### src/rtl/addsub_accumulator_ctrl.sv
// Command-driven accumulator wrapped around an external combinational 4-bit adder-subtractor.
// Registers its operands, captures Result/Cout and derives C/V/Z/N status flags.
module addsub_accumulator_ctrl #(
    parameter int unsigned     WIDTH     = 4,
    parameter logic [WIDTH-1:0] ACC_RESET = '0
) (
    input  logic             clk,
    input  logic             rst_n,
    input  logic             cmd_valid,
    output logic             cmd_ready,
    input  logic [1:0]       cmd_op,
    input  logic [WIDTH-1:0] cmd_data,
    output logic [WIDTH-1:0] add_a,
    output logic [WIDTH-1:0] add_b,
    output logic             add_sub,
    input  logic [WIDTH-1:0] add_result,
    input  logic             add_cout,
    output logic [WIDTH-1:0] acc,
    output logic             flag_c,
    output logic             flag_v,
    output logic             flag_z,
    output logic             flag_n,
    output logic             done,
    output logic             busy
);

    localparam int unsigned MSB = WIDTH - 1;

    localparam logic [1:0] OP_LOAD  = 2'b00;
    localparam logic [1:0] OP_ADD   = 2'b01;
    localparam logic [1:0] OP_SUB   = 2'b10;
    localparam logic [1:0] OP_CLEAR = 2'b11;

    typedef enum logic [1:0] {
        ST_IDLE = 2'd0,
        ST_EXEC = 2'd1,
        ST_DONE = 2'd2
    } state_e;

    state_e           state_q, state_d;
    logic [WIDTH-1:0] acc_q, acc_d;
    logic [WIDTH-1:0] add_b_q, add_b_d;
    logic             add_sub_q, add_sub_d;
    logic             flag_c_q, flag_c_d;
    logic             flag_v_q, flag_v_d;
    logic             flag_z_q, flag_z_d;
    logic             flag_n_q, flag_n_d;
    logic             ready_q, ready_d;
    logic             done_q, done_d;
    logic             busy_q, busy_d;
    logic             handshake_c;
    logic             ovf_c;

    // ready_q mirrors (state_q == ST_IDLE) so the handshake uses a registered term
    assign handshake_c = cmd_valid & ready_q;

    // Signed overflow: operand signs compared against the result sign
    always_comb begin
        ovf_c = 1'b0;
        if (add_sub_q) begin
            ovf_c = (acc_q[MSB] != add_b_q[MSB]) && (add_result[MSB] != acc_q[MSB]);
        end else begin
            ovf_c = (acc_q[MSB] == add_b_q[MSB]) && (add_result[MSB] != acc_q[MSB]);
        end
    end

    // State register
    always_ff @(posedge clk or negedge rst_n) begin
        if (!rst_n) begin
            state_q <= ST_IDLE;
        end else begin
            state_q <= state_d;
        end
    end

    // Next-state logic
    always_comb begin
        state_d = state_q;
        unique case (state_q)
            ST_IDLE: begin
                if (handshake_c) begin
                    if (cmd_op == OP_ADD || cmd_op == OP_SUB) begin
                        state_d = ST_EXEC;
                    end else begin
                        state_d = ST_DONE;
                    end
                end
            end
            ST_EXEC: state_d = ST_DONE;
            ST_DONE: state_d = ST_IDLE;
            default: state_d = ST_IDLE;
        endcase
    end

    // Datapath and status next values
    always_comb begin
        acc_d     = acc_q;
        add_b_d   = add_b_q;
        add_sub_d = add_sub_q;
        flag_c_d  = flag_c_q;
        flag_v_d  = flag_v_q;
        flag_z_d  = flag_z_q;
        flag_n_d  = flag_n_q;
        ready_d   = (state_d == ST_IDLE);
        busy_d    = (state_d != ST_IDLE);
        done_d    = (state_d == ST_DONE);

        unique case (state_q)
            ST_IDLE: begin
                if (handshake_c) begin
                    unique case (cmd_op)
                        OP_LOAD: begin
                            acc_d    = cmd_data;
                            flag_z_d = (cmd_data == '0);
                            flag_n_d = cmd_data[MSB];
                            flag_c_d = 1'b0;
                            flag_v_d = 1'b0;
                        end
                        OP_CLEAR: begin
                            acc_d    = '0;
                            flag_z_d = 1'b1;
                            flag_n_d = 1'b0;
                            flag_c_d = 1'b0;
                            flag_v_d = 1'b0;
                        end
                        default: begin
                            add_b_d   = cmd_data;
                            add_sub_d = (cmd_op == OP_SUB);
                        end
                    endcase
                end
            end
            ST_EXEC: begin
                acc_d    = add_result;
                flag_c_d = add_cout;
                flag_z_d = (add_result == '0);
                flag_n_d = add_result[MSB];
                flag_v_d = ovf_c;
            end
            default: ;
        endcase
    end

    // Datapath and status registers
    always_ff @(posedge clk or negedge rst_n) begin
        if (!rst_n) begin
            acc_q     <= ACC_RESET;
            add_b_q   <= '0;
            add_sub_q <= 1'b0;
            flag_c_q  <= 1'b0;
            flag_v_q  <= 1'b0;
            flag_z_q  <= 1'b0;
            flag_n_q  <= 1'b0;
            ready_q   <= 1'b1;
            done_q    <= 1'b0;
            busy_q    <= 1'b0;
        end else begin
            acc_q     <= acc_d;
            add_b_q   <= add_b_d;
            add_sub_q <= add_sub_d;
            flag_c_q  <= flag_c_d;
            flag_v_q  <= flag_v_d;
            flag_z_q  <= flag_z_d;
            flag_n_q  <= flag_n_d;
            ready_q   <= ready_d;
            done_q    <= done_d;
            busy_q    <= busy_d;
        end
    end

    assign cmd_ready = ready_q;
    assign add_a     = acc_q;
    assign add_b     = add_b_q;
    assign add_sub   = add_sub_q;
    assign acc       = acc_q;
    assign flag_c    = flag_c_q;
    assign flag_v    = flag_v_q;
    assign flag_z    = flag_z_q;
    assign flag_n    = flag_n_q;
    assign done      = done_q;
    assign busy      = busy_q;

endmodule

### config.mk
export PLATFORM = ihp-sg13g2
export DESIGN_NAME = addsub_accumulator_ctrl
export DESIGN_NICKNAME = d
export VERILOG_FILES = /design/src/rtl/addsub_accumulator_ctrl.sv
export SDC_FILE = /design/constraint.sdc
export NUM_CORES = 1
export LEC_CHECK = 0
export ABC_AREA = 1
export BUFFER_PORTS_ARGS = -buffer_cell sg13g2_buf_2
export CORE_AREA = 22 22 85 88
export CTS_CLUSTER_SIZE = 4
export DETAILED_ROUTE_END_ITERATION = 12
export DIE_AREA = 0 0 107 110
export GPL_ROUTABILITY_DRIVEN = 0
export PLACE_DENSITY = 0.73
export SETUP_SLACK_MARGIN = 0.15
export SLEW_MARGIN = 10
export SYNTH_ARGS = -nofsm -noshare
export SYNTH_HDL_FRONTEND = slang
export SYNTH_SLANG_ARGS = --single-unit
### constraint.sdc
create_clock -name clk -period 0.85 [get_ports clk]
set_input_delay 0.085 -clock clk [delete_from_list [all_inputs] [get_ports clk]]
set_output_delay 0.085 -clock clk [all_outputs]
set_load 0.03 [all_outputs]
==> results of run 1 <==
==> synth_stat cells <==
master / number / area share [%]
sg13g2_a21oi_1: 4 / 2.6
sg13g2_buf_1: 5 / 2.6
sg13g2_dfrbpq_1: 16 / 55
sg13g2_inv_1: 8 / 3.1
sg13g2_inv_2: 5 / 2.6
sg13g2_nand2_1: 27 / 14
sg13g2_nand2_2: 3 / 2.3
sg13g2_nand2b_1: 2 / 1.3
sg13g2_nand3_1: 4 / 2.6
sg13g2_nor2_1: 6 / 3.1
sg13g2_nor2_2: 2 / 1.5
sg13g2_nor2b_1: 1 / 0.64
sg13g2_nor3_1: 1 / 0.64
sg13g2_o21ai_1: 10 / 6.4
sg13g2_xnor2_1: 2 / 2.0
==> logic make-up (layout without fill, tap and decap cells) <==
logic type | after synthesis | in the layout | share of synthesized area (%)
buffers and inverters | 18 | 67 | 8.16
AND/OR/NAND/NOR | 46 | 46 | 25.8
flip-flops | 16 | 16 | 55.1
XOR/XNOR | 2 | 2 | 2.04
AO/OA/AOI/OAI | 14 | 14 | 8.93
==> where the power goes <==
group	internal (W)	switching [W]	total [W]
Clock	0.000156	0.000182	0.000338
Combinational	0.000450	0.000750	0.00120
Sequential	0.00145	0.000135	0.00158
==> area by class of cell <==
| class | instances | area, µm² | share of cell area [%] |
|---|---|---|---|
| clock buffer | 8 | 67.1 | 3.50 |
| inverter | 13 | 90.7 | 4.73 |
| multi-input combinational | 62 | 550 | 28.7 |
| sequential | 16 | 789 | 41.2 |
| timing repair buffer | 46 | 421 | 21.9 |
==> worst min-delay path by stage <==
stage                     start       end  cells after the start
finish              cmd_data[2]  add_b[2]                      3
global route        cmd_data[2]  add_b[2]                      3
CTS                 cmd_data[2]  add_b[2]                      3
detailed placement  cmd_data[2]  add_b[2]                      3
global placement       add_cout    flag_c                      3
floorplan                 rst_n    acc[0]                      0
==> critical path: cells and delay by family (launching register included) <==
| kind | cells | cell delay (ps) |
|---|---|---|
| AO/OA/AOI/OAI | 1 | 60 |
| buffers and inverters | 3 | 240 |
| flip-flops | 1 | 220 |
| AND/OR/NAND/NOR | 4 | 200 |
==> what timing repair did <==
action	CTS	global route
pin swaps	2	1
setup endpoints to repair	12	17
setup buffers	3	4
resized for setup	2	10
endpoints found under the hold margin	0	0
gates cloned	0	0
==> routing by layer <==
layer | global-route usage [%] | vias to the layer above | part of all wire [%]
Metal5 | 0 | - | 0
Metal3 | 5.99 | 5 | 41
Metal2 | 10.1 | 283 | 58
Metal4 | 0 | 0 | 0.96
Metal1 | - | 402 | -
==> through the flow <==
stage                     area [µm²]  TNS, ps  worst slack (ps)  power (W)
after detailed placement        1760        0              38.2    0.00274
after CTS                       1850        0              51.0    0.00310
after global placement          1760        0              58.9    0.00272
after floorplan                 1430        0              57.6    0.00230
after global routing            1920    -1.96             -1.96    0.00329
final                           1920        0              40.2    0.00312
==> metrics, run 1 <==
kind of end point of the critical path=register; DRT antenna net count=0; synthesized area per cell=14.8 µm²; worst-path maximum fanout=6; TritonCTS clock tree=done; highest ir drop seen on vdd=7.39 mV; routed wl Metal3=around 1300 µm; number of filler instances in the final layout=264; headroom to the max-slew limit=90.5%; FF-to-FF End=flag_z; setup violation total in the final timing report=0; distinct cell type count of the synthesized netlist=15; synthesized instance count=96; reported max-cap violation count=0; routed length on Metal2=1880 µm; Critical Path Start=done; via count of the first global-routing pass=between 700 and 800; per-cell routed wire length=~22 µm; slowest stage cell, crit path=sg13g2_dfrbpq_2; commonest non-fill, non-tap cell in the layout=sg13g2_buf_2; CTS Sinks=16; number of nets in the layout=158; final worst path period share=95.3%; Worst Hold Class=input port to register; Longest Clk Path Bufs=2; filler-free cell count of the finished design=between 100 and 150; total overflow reported by the global router=0; worst-margin pin slew=239 ps; HPWL after DPL=around 2600 µm; Net Count, Synth=110; total instance count after detailed placement=130; worst setup path category=register to register; number of design-rule violations left by the first detailed-router iteration=29; Final Max Tran Viols=0; Fin. Hold Viols=0; cell with the most instances on the worst path=sg13g2_nand2_1; number of max-fanout violations in the final report=0; Clk Tree Root Cell=sg13g2_buf_2; total number of H-tree levels=2; wire length reported by the detailed router=~3200 µm; Taps Inserted=0; synthesis-to-finish area growth=34.8%; hold_buf cts=0; post-synthesis instance area=1420 µm²; capturing instance or port of the critical path=flag_z; number of I/O pins=34; clock slew seen by the registers of the worst setup and hold paths=50 ps; cells on worst reg2reg path=8; post-route clock skew=3.23 ps; P_leak=about 140 nW; pin count of the biggest net entering global routing=9; total routing usage reported by global routing=~4%; power density of the placed cells=1630 nW/µm²; Port Buffers=33; number of rows created at floorplan=17; startpoint of the worst-slack reg-to-reg timing path=done; worst path arrival time=just under 900 ps; routed length on Metal4=31 µm; Starting Density=a little over a third; Seq/Total Area, Yosys=a little under three fifths; synth warn=1; unrepaired setup endpoints after global routing=true; die height=110 µm; fraction of final layout cells with drive strength greater than 1=42.8%; area of the die=11,800 µm²; startpoint class of the critical path=register; number of vias per cell=4.76; required time worst endpoint=930 ps; series of cell instances along the critical path=inv_4 -> nand2_2 -> nor2_2 -> buf_2 -> a21oi_2 -> buf_4 -> nand2_1 -> nand2_1; final-layout worst hold slack=just under 60 ps; Fmax achieved=1230 MHz; Num CTS Buffers=5; Final min period=810 ps; commonest cells after routing, fill and taps aside=sg13g2_buf_2, sg13g2_nand2_1, sg13g2_dfrbpq_1; initial antenna violation count=0; run status=completed; number of synthesized register bits=16; DRC violations left=0; Post-Route Utilization=47.5%; drt first pass iters=3; total core area=4040 µm²; setup slack, reg-to-reg=40 ps; total via count in the routed design=690; slowest stage delay, CP=220 ps; first-pass GRT wire length=4590 µm; Ant. Diodes=0; clock latency reported for the late side of the worst-skew pair=roughly 190 ps; die width=roughly 110 µm
No activity file was read; power rests on OpenSTA's default activity.
==> run 2: changes to the inputs <==
--- a/config.mk
+++ b/config.mk
@@ -5,15 +5,14 @@
 export SDC_FILE = /design/constraint.sdc
 export NUM_CORES = 1
 export LEC_CHECK = 0
-export ABC_AREA = 1
 export BUFFER_PORTS_ARGS = -buffer_cell sg13g2_buf_2
 export CORE_AREA = 22 22 85 88
 export CTS_CLUSTER_SIZE = 4
 export DETAILED_ROUTE_END_ITERATION = 12
 export DIE_AREA = 0 0 107 110
 export GPL_ROUTABILITY_DRIVEN = 0
-export PLACE_DENSITY = 0.73
-export SETUP_SLACK_MARGIN = 0.15
+export PLACE_DENSITY = 0.72
+export SETUP_SLACK_MARGIN = 0.1
 export SLEW_MARGIN = 10
 export SYNTH_ARGS = -nofsm -noshare
 export SYNTH_HDL_FRONTEND = slang
==> metrics, run 2 <==
run status=completed; worst-margin pin slew=222 ps (-16.3 ps); series of cell instances along the critical path=nor2b_1 -> a21oi_2 -> nor2_2 -> buf_8 -> mux2_1; Fmax achieved=1220 MHz (-1.1%); most frequently used flop master after synthesis=sg13g2_dfrbpq_1; total overflow reported by the global router=0 (unchanged); setup violation total in the final timing report=0 (unchanged); per-cell routed wire length=25.5 µm (+15%); total core area=4040 µm² (unchanged); fraction of synthesized cell area taken by the top area cell type=56.5% (+1.4 points); number of I/O pins=34 (unchanged); synthesis-to-finish area growth=35.4%; area of the die=11,800 µm² (unchanged); Post-Place Cell Area=1710 µm² (-2.5%); routed length on Metal4=0 µm (-100%); total negative slack for setup checks=0 ps (unchanged); initial antenna violation count=0 (unchanged); worst setup path category=register to register; Worst Hold Class=input port to register; total instance count after detailed placement=108 (-17%); fraction of final layout cells with drive strength greater than 1=42.3% (-0.48 points); pin count of the biggest net entering global routing=9 (unchanged); required time worst endpoint=920 ps (about the same); headroom to the max-slew limit=91.1% (+0.65 points); DRT antenna net count=0 (unchanged); worst path arrival time=890 ps (about the same); via count of the first global-routing pass=723 (+3.0%); synthesized instance count=73 (-24%); fraction of power consumed by combinational cells=38.9% (+0.4 points); routed length on Metal2=1670 µm (-11%); number of rows created at floorplan=17 (unchanged); post-synthesis instance area=1390 µm² (-2.4%); library cell occupying the most area in the post-synthesis netlist=sg13g2_dfrbpq_1; Sw Share=32.1% (-2.1 points); Seq/Total Area, Yosys=56.5% (+1.4 points); Ant. Diodes=0 (unchanged); Sequential Power Share=50.4% (-0.3 points); Critical path buffers and inverters=1 (-2); share of synthesized area spent on multiplexers=11.8% (+12 points); kind of end point of the critical path=register; Fin. Hold Viols=0 (unchanged); synth warn=1 (unchanged); cells taking the most area after synthesis=sg13g2_dfrbpq_1, sg13g2_mux2_1, sg13g2_o21ai_1; number of vias per cell=5.07 (+6.6%); routed wl Metal3=1460 µm (+12%); cell-internal power=0.00213 W (+3.9%); die width=107 µm (unchanged); delay-heaviest family, CP=flip-flops; die height=110 µm (unchanged); clock slew seen by the registers of the worst setup and hold paths=60 ps (about the same); P_leak=145 nW (+3.6%); final worst path period share=96.3% (+1.0 points); drt first pass iters=4 (+1); Port Buffers=33 (unchanged); total routing usage reported by global routing=3.96% (+0.054 points); share of synthesized cell area in and, or, nand and nor gates=13.7% (-12 points); commonest cells after routing, fill and taps aside=sg13g2_buf_2, sg13g2_buf_1, sg13g2_dfrbpq_1; Final Max Tran Viols=0 (unchanged); total via count in the routed design=624 (-9.6%); synthesized-area fraction occupied by ao, oa, aoi and oai cells=10.6% (+1.7 points); Final min period=819 ps (+8.71 ps); hold_buf cts=0 (unchanged); Starting Density=34.4% (-0.85 points); first-pass GRT wire length=4880 µm (+6.3%); slowest stage delay, CP=200 ps (-20 ps); filler-free cell count of the finished design=123 (-15%); number of nets in the layout=136 (-14%); TritonCTS clock tree=done; worst-path maximum fanout=7 (+1); unrepaired setup endpoints after global routing=true; total number of H-tree levels=2 (unchanged); number of synthesized register bits=16 (unchanged); synthesized area per cell=19.0 µm² (+28%); number of max-fanout violations in the final report=0 (unchanged); wire length reported by the detailed router=3130 µm (-2.8%); post-route clock skew=10.1 ps (+6.90 ps); reported max-cap violation count=0 (unchanged); DRC violations left=0 (unchanged); Taps Inserted=0 (unchanged); highest ir drop seen on vdd=7.30 mV (-1.2%); Net Count, Synth=87 (-21%); most frequent cell after synthesis=sg13g2_dfrbpq_1; post-synthesis xor/xnor area fraction=2.09% (+0.051 points); HPWL after DPL=2570 µm (+0.48%); final std cell area, no fill=1880 µm² (-2.0%); Clk Tree Root Cell=sg13g2_buf_2; distinct cell type count of the synthesized netlist=22 (+7); net switching power figure=0.00101 W (-5.5%); clock latency reported for the late side of the worst-skew pair=190 ps (about the same); number of design-rule violations left by the first detailed-router iteration=40 (+38%); commonest non-fill, non-tap cell in the layout=sg13g2_buf_2; power density of the placed cells=1670 nW/µm² (+2.7%); startpoint class of the critical path=register; CTS Sinks=16 (unchanged); number of filler instances in the final layout=253 (-4.2%); Num CTS Buffers=5 (unchanged); slowest stage cell, crit path=sg13g2_dfrbpq_2; most numerous cell types in the synthesized netlist=sg13g2_dfrbpq_1, sg13g2_mux2_1, sg13g2_o21ai_1; combinational family with the most area after synthesis=simple AND/OR/NAND/NOR gates; clock share of power=10.6% (-0.2 points); Longest Clk Path Bufs=2 (unchanged)
run 2: cell types whose count changed in the layout (fill, tap and decap cells not counted), sizes merged, moves of 2 or more:
cell / change
or2: +2
nand2: -27
nor2: -6
mux2: +9
inv: -6
nor2b: +2
run 2: final cells by class:
class / count / area [µm²] / share of cell area (%)
repair buffers: 47 / 435 / 23.2
inverters: 7 / 38.1 / 2.03
multi-input cells: 45 / 550 / 29.2
clock buffers: 8 / 67.1 / 3.57
flip-flops and latches: 16 / 789 / 42.0
run 2: repair_timing:
item,in CTS,in global routing
pin swaps,1,1
setup endpoints to repair,10,15
resized for setup,3,3
setup buffers,7,0
run 2: final timing paths:
path,startpoint,end,slack (ps),cells after the start
max in group asynchronous,rst_n,flag_c,480,2
hold reg to reg,flag_v,flag_v,300,2
hold / removal,add_cout,flag_c,60,3
min in group asynchronous,rst_n,add_sub,70,1
setup / recovery,cmd_ready,acc[3],30,5
setup reg to reg,cmd_ready,acc[3],30,5
run 2: per-layer routing:
layer	GRT usage (%)	part of all wire [%]
Metal2	9.60	53
Metal3	6.56	47
Metal4	0	0
Metal5	0	0
run 2: logic make-up after synthesis:
family / count (synthesis)
simple gates: 19
flops: 16
compound gates: 15
buf+inv: 12
mux: 9
xor+xnor: 2
run 2: power by group through the flow:
stage                     logic (W)  clock network (W)  registers, W
after global routing        0.00132           0.000368       0.00162
after CTS                   0.00124           0.000335       0.00159
after detailed placement    0.00116                  0       0.00160
after floorplan            0.000496                  0       0.00184
after global placement      0.00115                  0       0.00160
final                       0.00122           0.000334       0.00159
run 2: through the flow:
| stage | utilization (%) | hold WS (ps) | power [W] | worst slack, ps |
|---|---|---|---|---|
| global placement | 42.4 | 252 | 0.00275 | 5.67 |
| CTS | 46.3 | 57.4 | 0.00316 | 44.6 |
| finish | 46.5 | 60.5 | 0.00314 | 31.4 |
| floorplan | - | 167 | 0.00233 | 21.7 |
| detailed placement | 42.4 | 250 | 0.00276 | -40.3 |
| global route | 46.5 | 52.3 | 0.00330 | -21.5 |
run 2: tightest hold or removal path: cells and delay by family:
family	cells	cell delay [ps]
buffers and inverters	1	60
AO/OA/AOI/OAI	1	40
AND/OR/NAND/NOR	1	30
==> run 3: changes to the inputs <==
--- a/config.mk
+++ b/config.mk
@@ -13,7 +13,7 @@
 export GPL_ROUTABILITY_DRIVEN = 0
 export PLACE_DENSITY = 0.72
 export SETUP_SLACK_MARGIN = 0.1
-export SLEW_MARGIN = 10
+export SLEW_MARGIN = 20
 export SYNTH_ARGS = -nofsm -noshare
 export SYNTH_HDL_FRONTEND = slang
 export SYNTH_SLANG_ARGS = --single-unit
==> constraint.sdc (replaced) <==
create_clock -name clk -period 0.85 [get_ports clk]
set_input_delay 0 -clock clk [delete_from_list [all_inputs] [get_ports clk]]
set_output_delay 0 -clock clk [all_outputs]
set_load 0.03 [all_outputs]
==> metrics, run 3 (synthesis results as in run 2) <==
number of vias per cell=5.21 (+2.8%); area of the die=11,800 µm² (unchanged); CTS Sinks=16 (unchanged); total core area=4040 µm² (unchanged); Worst Hold Class=input port to register; synthesis-to-finish area growth=38.8%; headroom to the max-slew limit=91.0% (-0.11 points); total routing usage reported by global routing=4.02% (+0.054 points); DRT antenna net count=0 (unchanged); number of max-fanout violations in the final report=0 (unchanged); post-route clock skew=6.27 ps (-3.86 ps); drt first pass iters=3 (-1); via count of the first global-routing pass=694 (-4.0%); required time worst endpoint=920 ps (about the same); clock latency reported for the late side of the worst-skew pair=190 ps (about the same); per-cell routed wire length=26.0 µm (+2.1%); first-pass GRT wire length=4870 µm (-0.14%); Longest Clk Path Bufs=2 (unchanged); Ant. Diodes=0 (unchanged); total negative slack for setup checks=0 ps (unchanged); reported max-cap violation count=0 (unchanged); DRC violations left=0 (unchanged); total number of H-tree levels=2 (unchanged); filler-free cell count of the finished design=126 (+2.4%); commonest non-fill, non-tap cell in the layout=sg13g2_buf_2; number of filler instances in the final layout=246 (-2.8%); number of I/O pins=34 (unchanged); startpoint of the worst-slack reg-to-reg timing path=cmd_ready; worst setup path category=register to register; clock slew seen by the registers of the worst setup and hold paths=50 ps (about the same); Port Buffers=33 (unchanged); fraction of final layout cells with drive strength greater than 1=42.9% (+0.58 points); pin count of the biggest net entering global routing=9 (unchanged); Clk Tree Root Cell=sg13g2_buf_2; setup violation total in the final timing report=0 (unchanged); Fmax achieved=1210 MHz (-0.55%); Num CTS Buffers=5 (unchanged); number of design-rule violations left by the first detailed-router iteration=51 (+28%); startpoint of the most critical hold path=cmd_data[1]; final worst path period share=96.8% (+0.54 points); Final Max Tran Viols=0 (unchanged); commonest cells after routing, fill and taps aside=sg13g2_buf_2, sg13g2_buf_1, sg13g2_dfrbpq_1; setup slack, reg-to-reg=30 ps (about the same); total overflow reported by the global router=0 (unchanged); wire length reported by the detailed router=3280 µm (+4.6%); highest ir drop seen on vdd=15.1 mV (+110%); number of rows created at floorplan=17 (unchanged); die height=110 µm (unchanged); unrepaired setup endpoints after global routing=true; HPWL after DPL=2530 µm (-1.4%); Starting Density=34.4% (unchanged); startpoint class of the critical path=register; run status=completed; Critical Path Start=cmd_ready; Final min period=823 ps (+4.55 ps); total instance count after detailed placement=106 (-1.9%); TritonCTS clock tree=done; kind of end point of the critical path=register; worst path arrival time=890 ps (about the same); die width=107 µm (unchanged); number of nets in the layout=139 (+2.2%); worst-path maximum fanout=7 (unchanged); Taps Inserted=0 (unchanged); worst-margin pin slew=225 ps (+2.83 ps); power density of the placed cells=1640 nW/µm² (-2.0%); Fin. Hold Viols=0 (unchanged); total via count in the routed design=657 (+5.3%); Total Power Consumption=0.00316 W (+0.41%); initial antenna violation count=0 (unchanged); P_leak=143 nW (-1.7%)
run 3: layout make-up:
class / count / area [µm²] / area share, %
Sequential cell: 16 / 791 / 41.1
Clock buffer: 8 / 67.1 / 3.48
Multi-Input combinational cell: 45 / 555 / 28.8
Timing Repair Buffer: 50 / 475 / 24.7
Inverter: 7 / 38.1 / 1.98
run 3: worst max-delay path: stages (launching register included):
cell             delay [ps]
sg13g2_dfrbpq_2         200
sg13g2_nor2b_1           70
sg13g2_a21oi_2           80
sg13g2_nor2_2            90
sg13g2_buf_8            100
sg13g2_mux2_1           150
run 3: stage by stage:
step	hold slack, ps	cell area [µm²]	utilization [%]	setup slack [ps]
floorplan	81.7	1400	-	21.7
global placement	165	1700	42.1	47.3
detailed placement	167	1700	42.1	15.4
CTS	7.65	1910	47.2	2.04
global route	2.88	1930	47.7	-38.4
finish	14.2	1930	47.7	26.9
run 3: metal layers:
metal | GRT usage [%] | vias to the layer above | part of all wire, % | wire, µm
Metal2 | 9.76 | 288 | 52 | 1720
Metal1 | - | 359 | - | -
Metal5 | 0 | - | 0 | 0
Metal4 | 0 | 0 | 1.0 | 33
Metal3 | 6.62 | 10 | 47 | 1520
run 3: path summary, 6_finish.rpt:
check,endpoint,cells past startpoint
worst max-delay path,flag_z,5
worst max register to register,flag_z,5
worst min-delay path,add_b[1],2
max in group asynchronous,flag_z,3
worst min register to register,flag_v,2
min in group asynchronous,add_sub,2
run 3: timing repair:
action	in CTS	in global routing
pin swaps	4	4
setup buffers	8	1
hold buffers	3	0
hold endpoints to repair	3	0
gates resized for setup	3	3
gates cloned	0	0
endpoints found under the setup margin	10	15
run 3: power breakdown:
part | internal (W) | switching (W) | total (W)
logic | 0.000536 | 0.000711 | 0.00125
registers | 0.00145 | 0.000130 | 0.00158
clock network | 0.000156 | 0.000173 | 0.000329
total | 0.00214 | 0.00101 | 0.00316
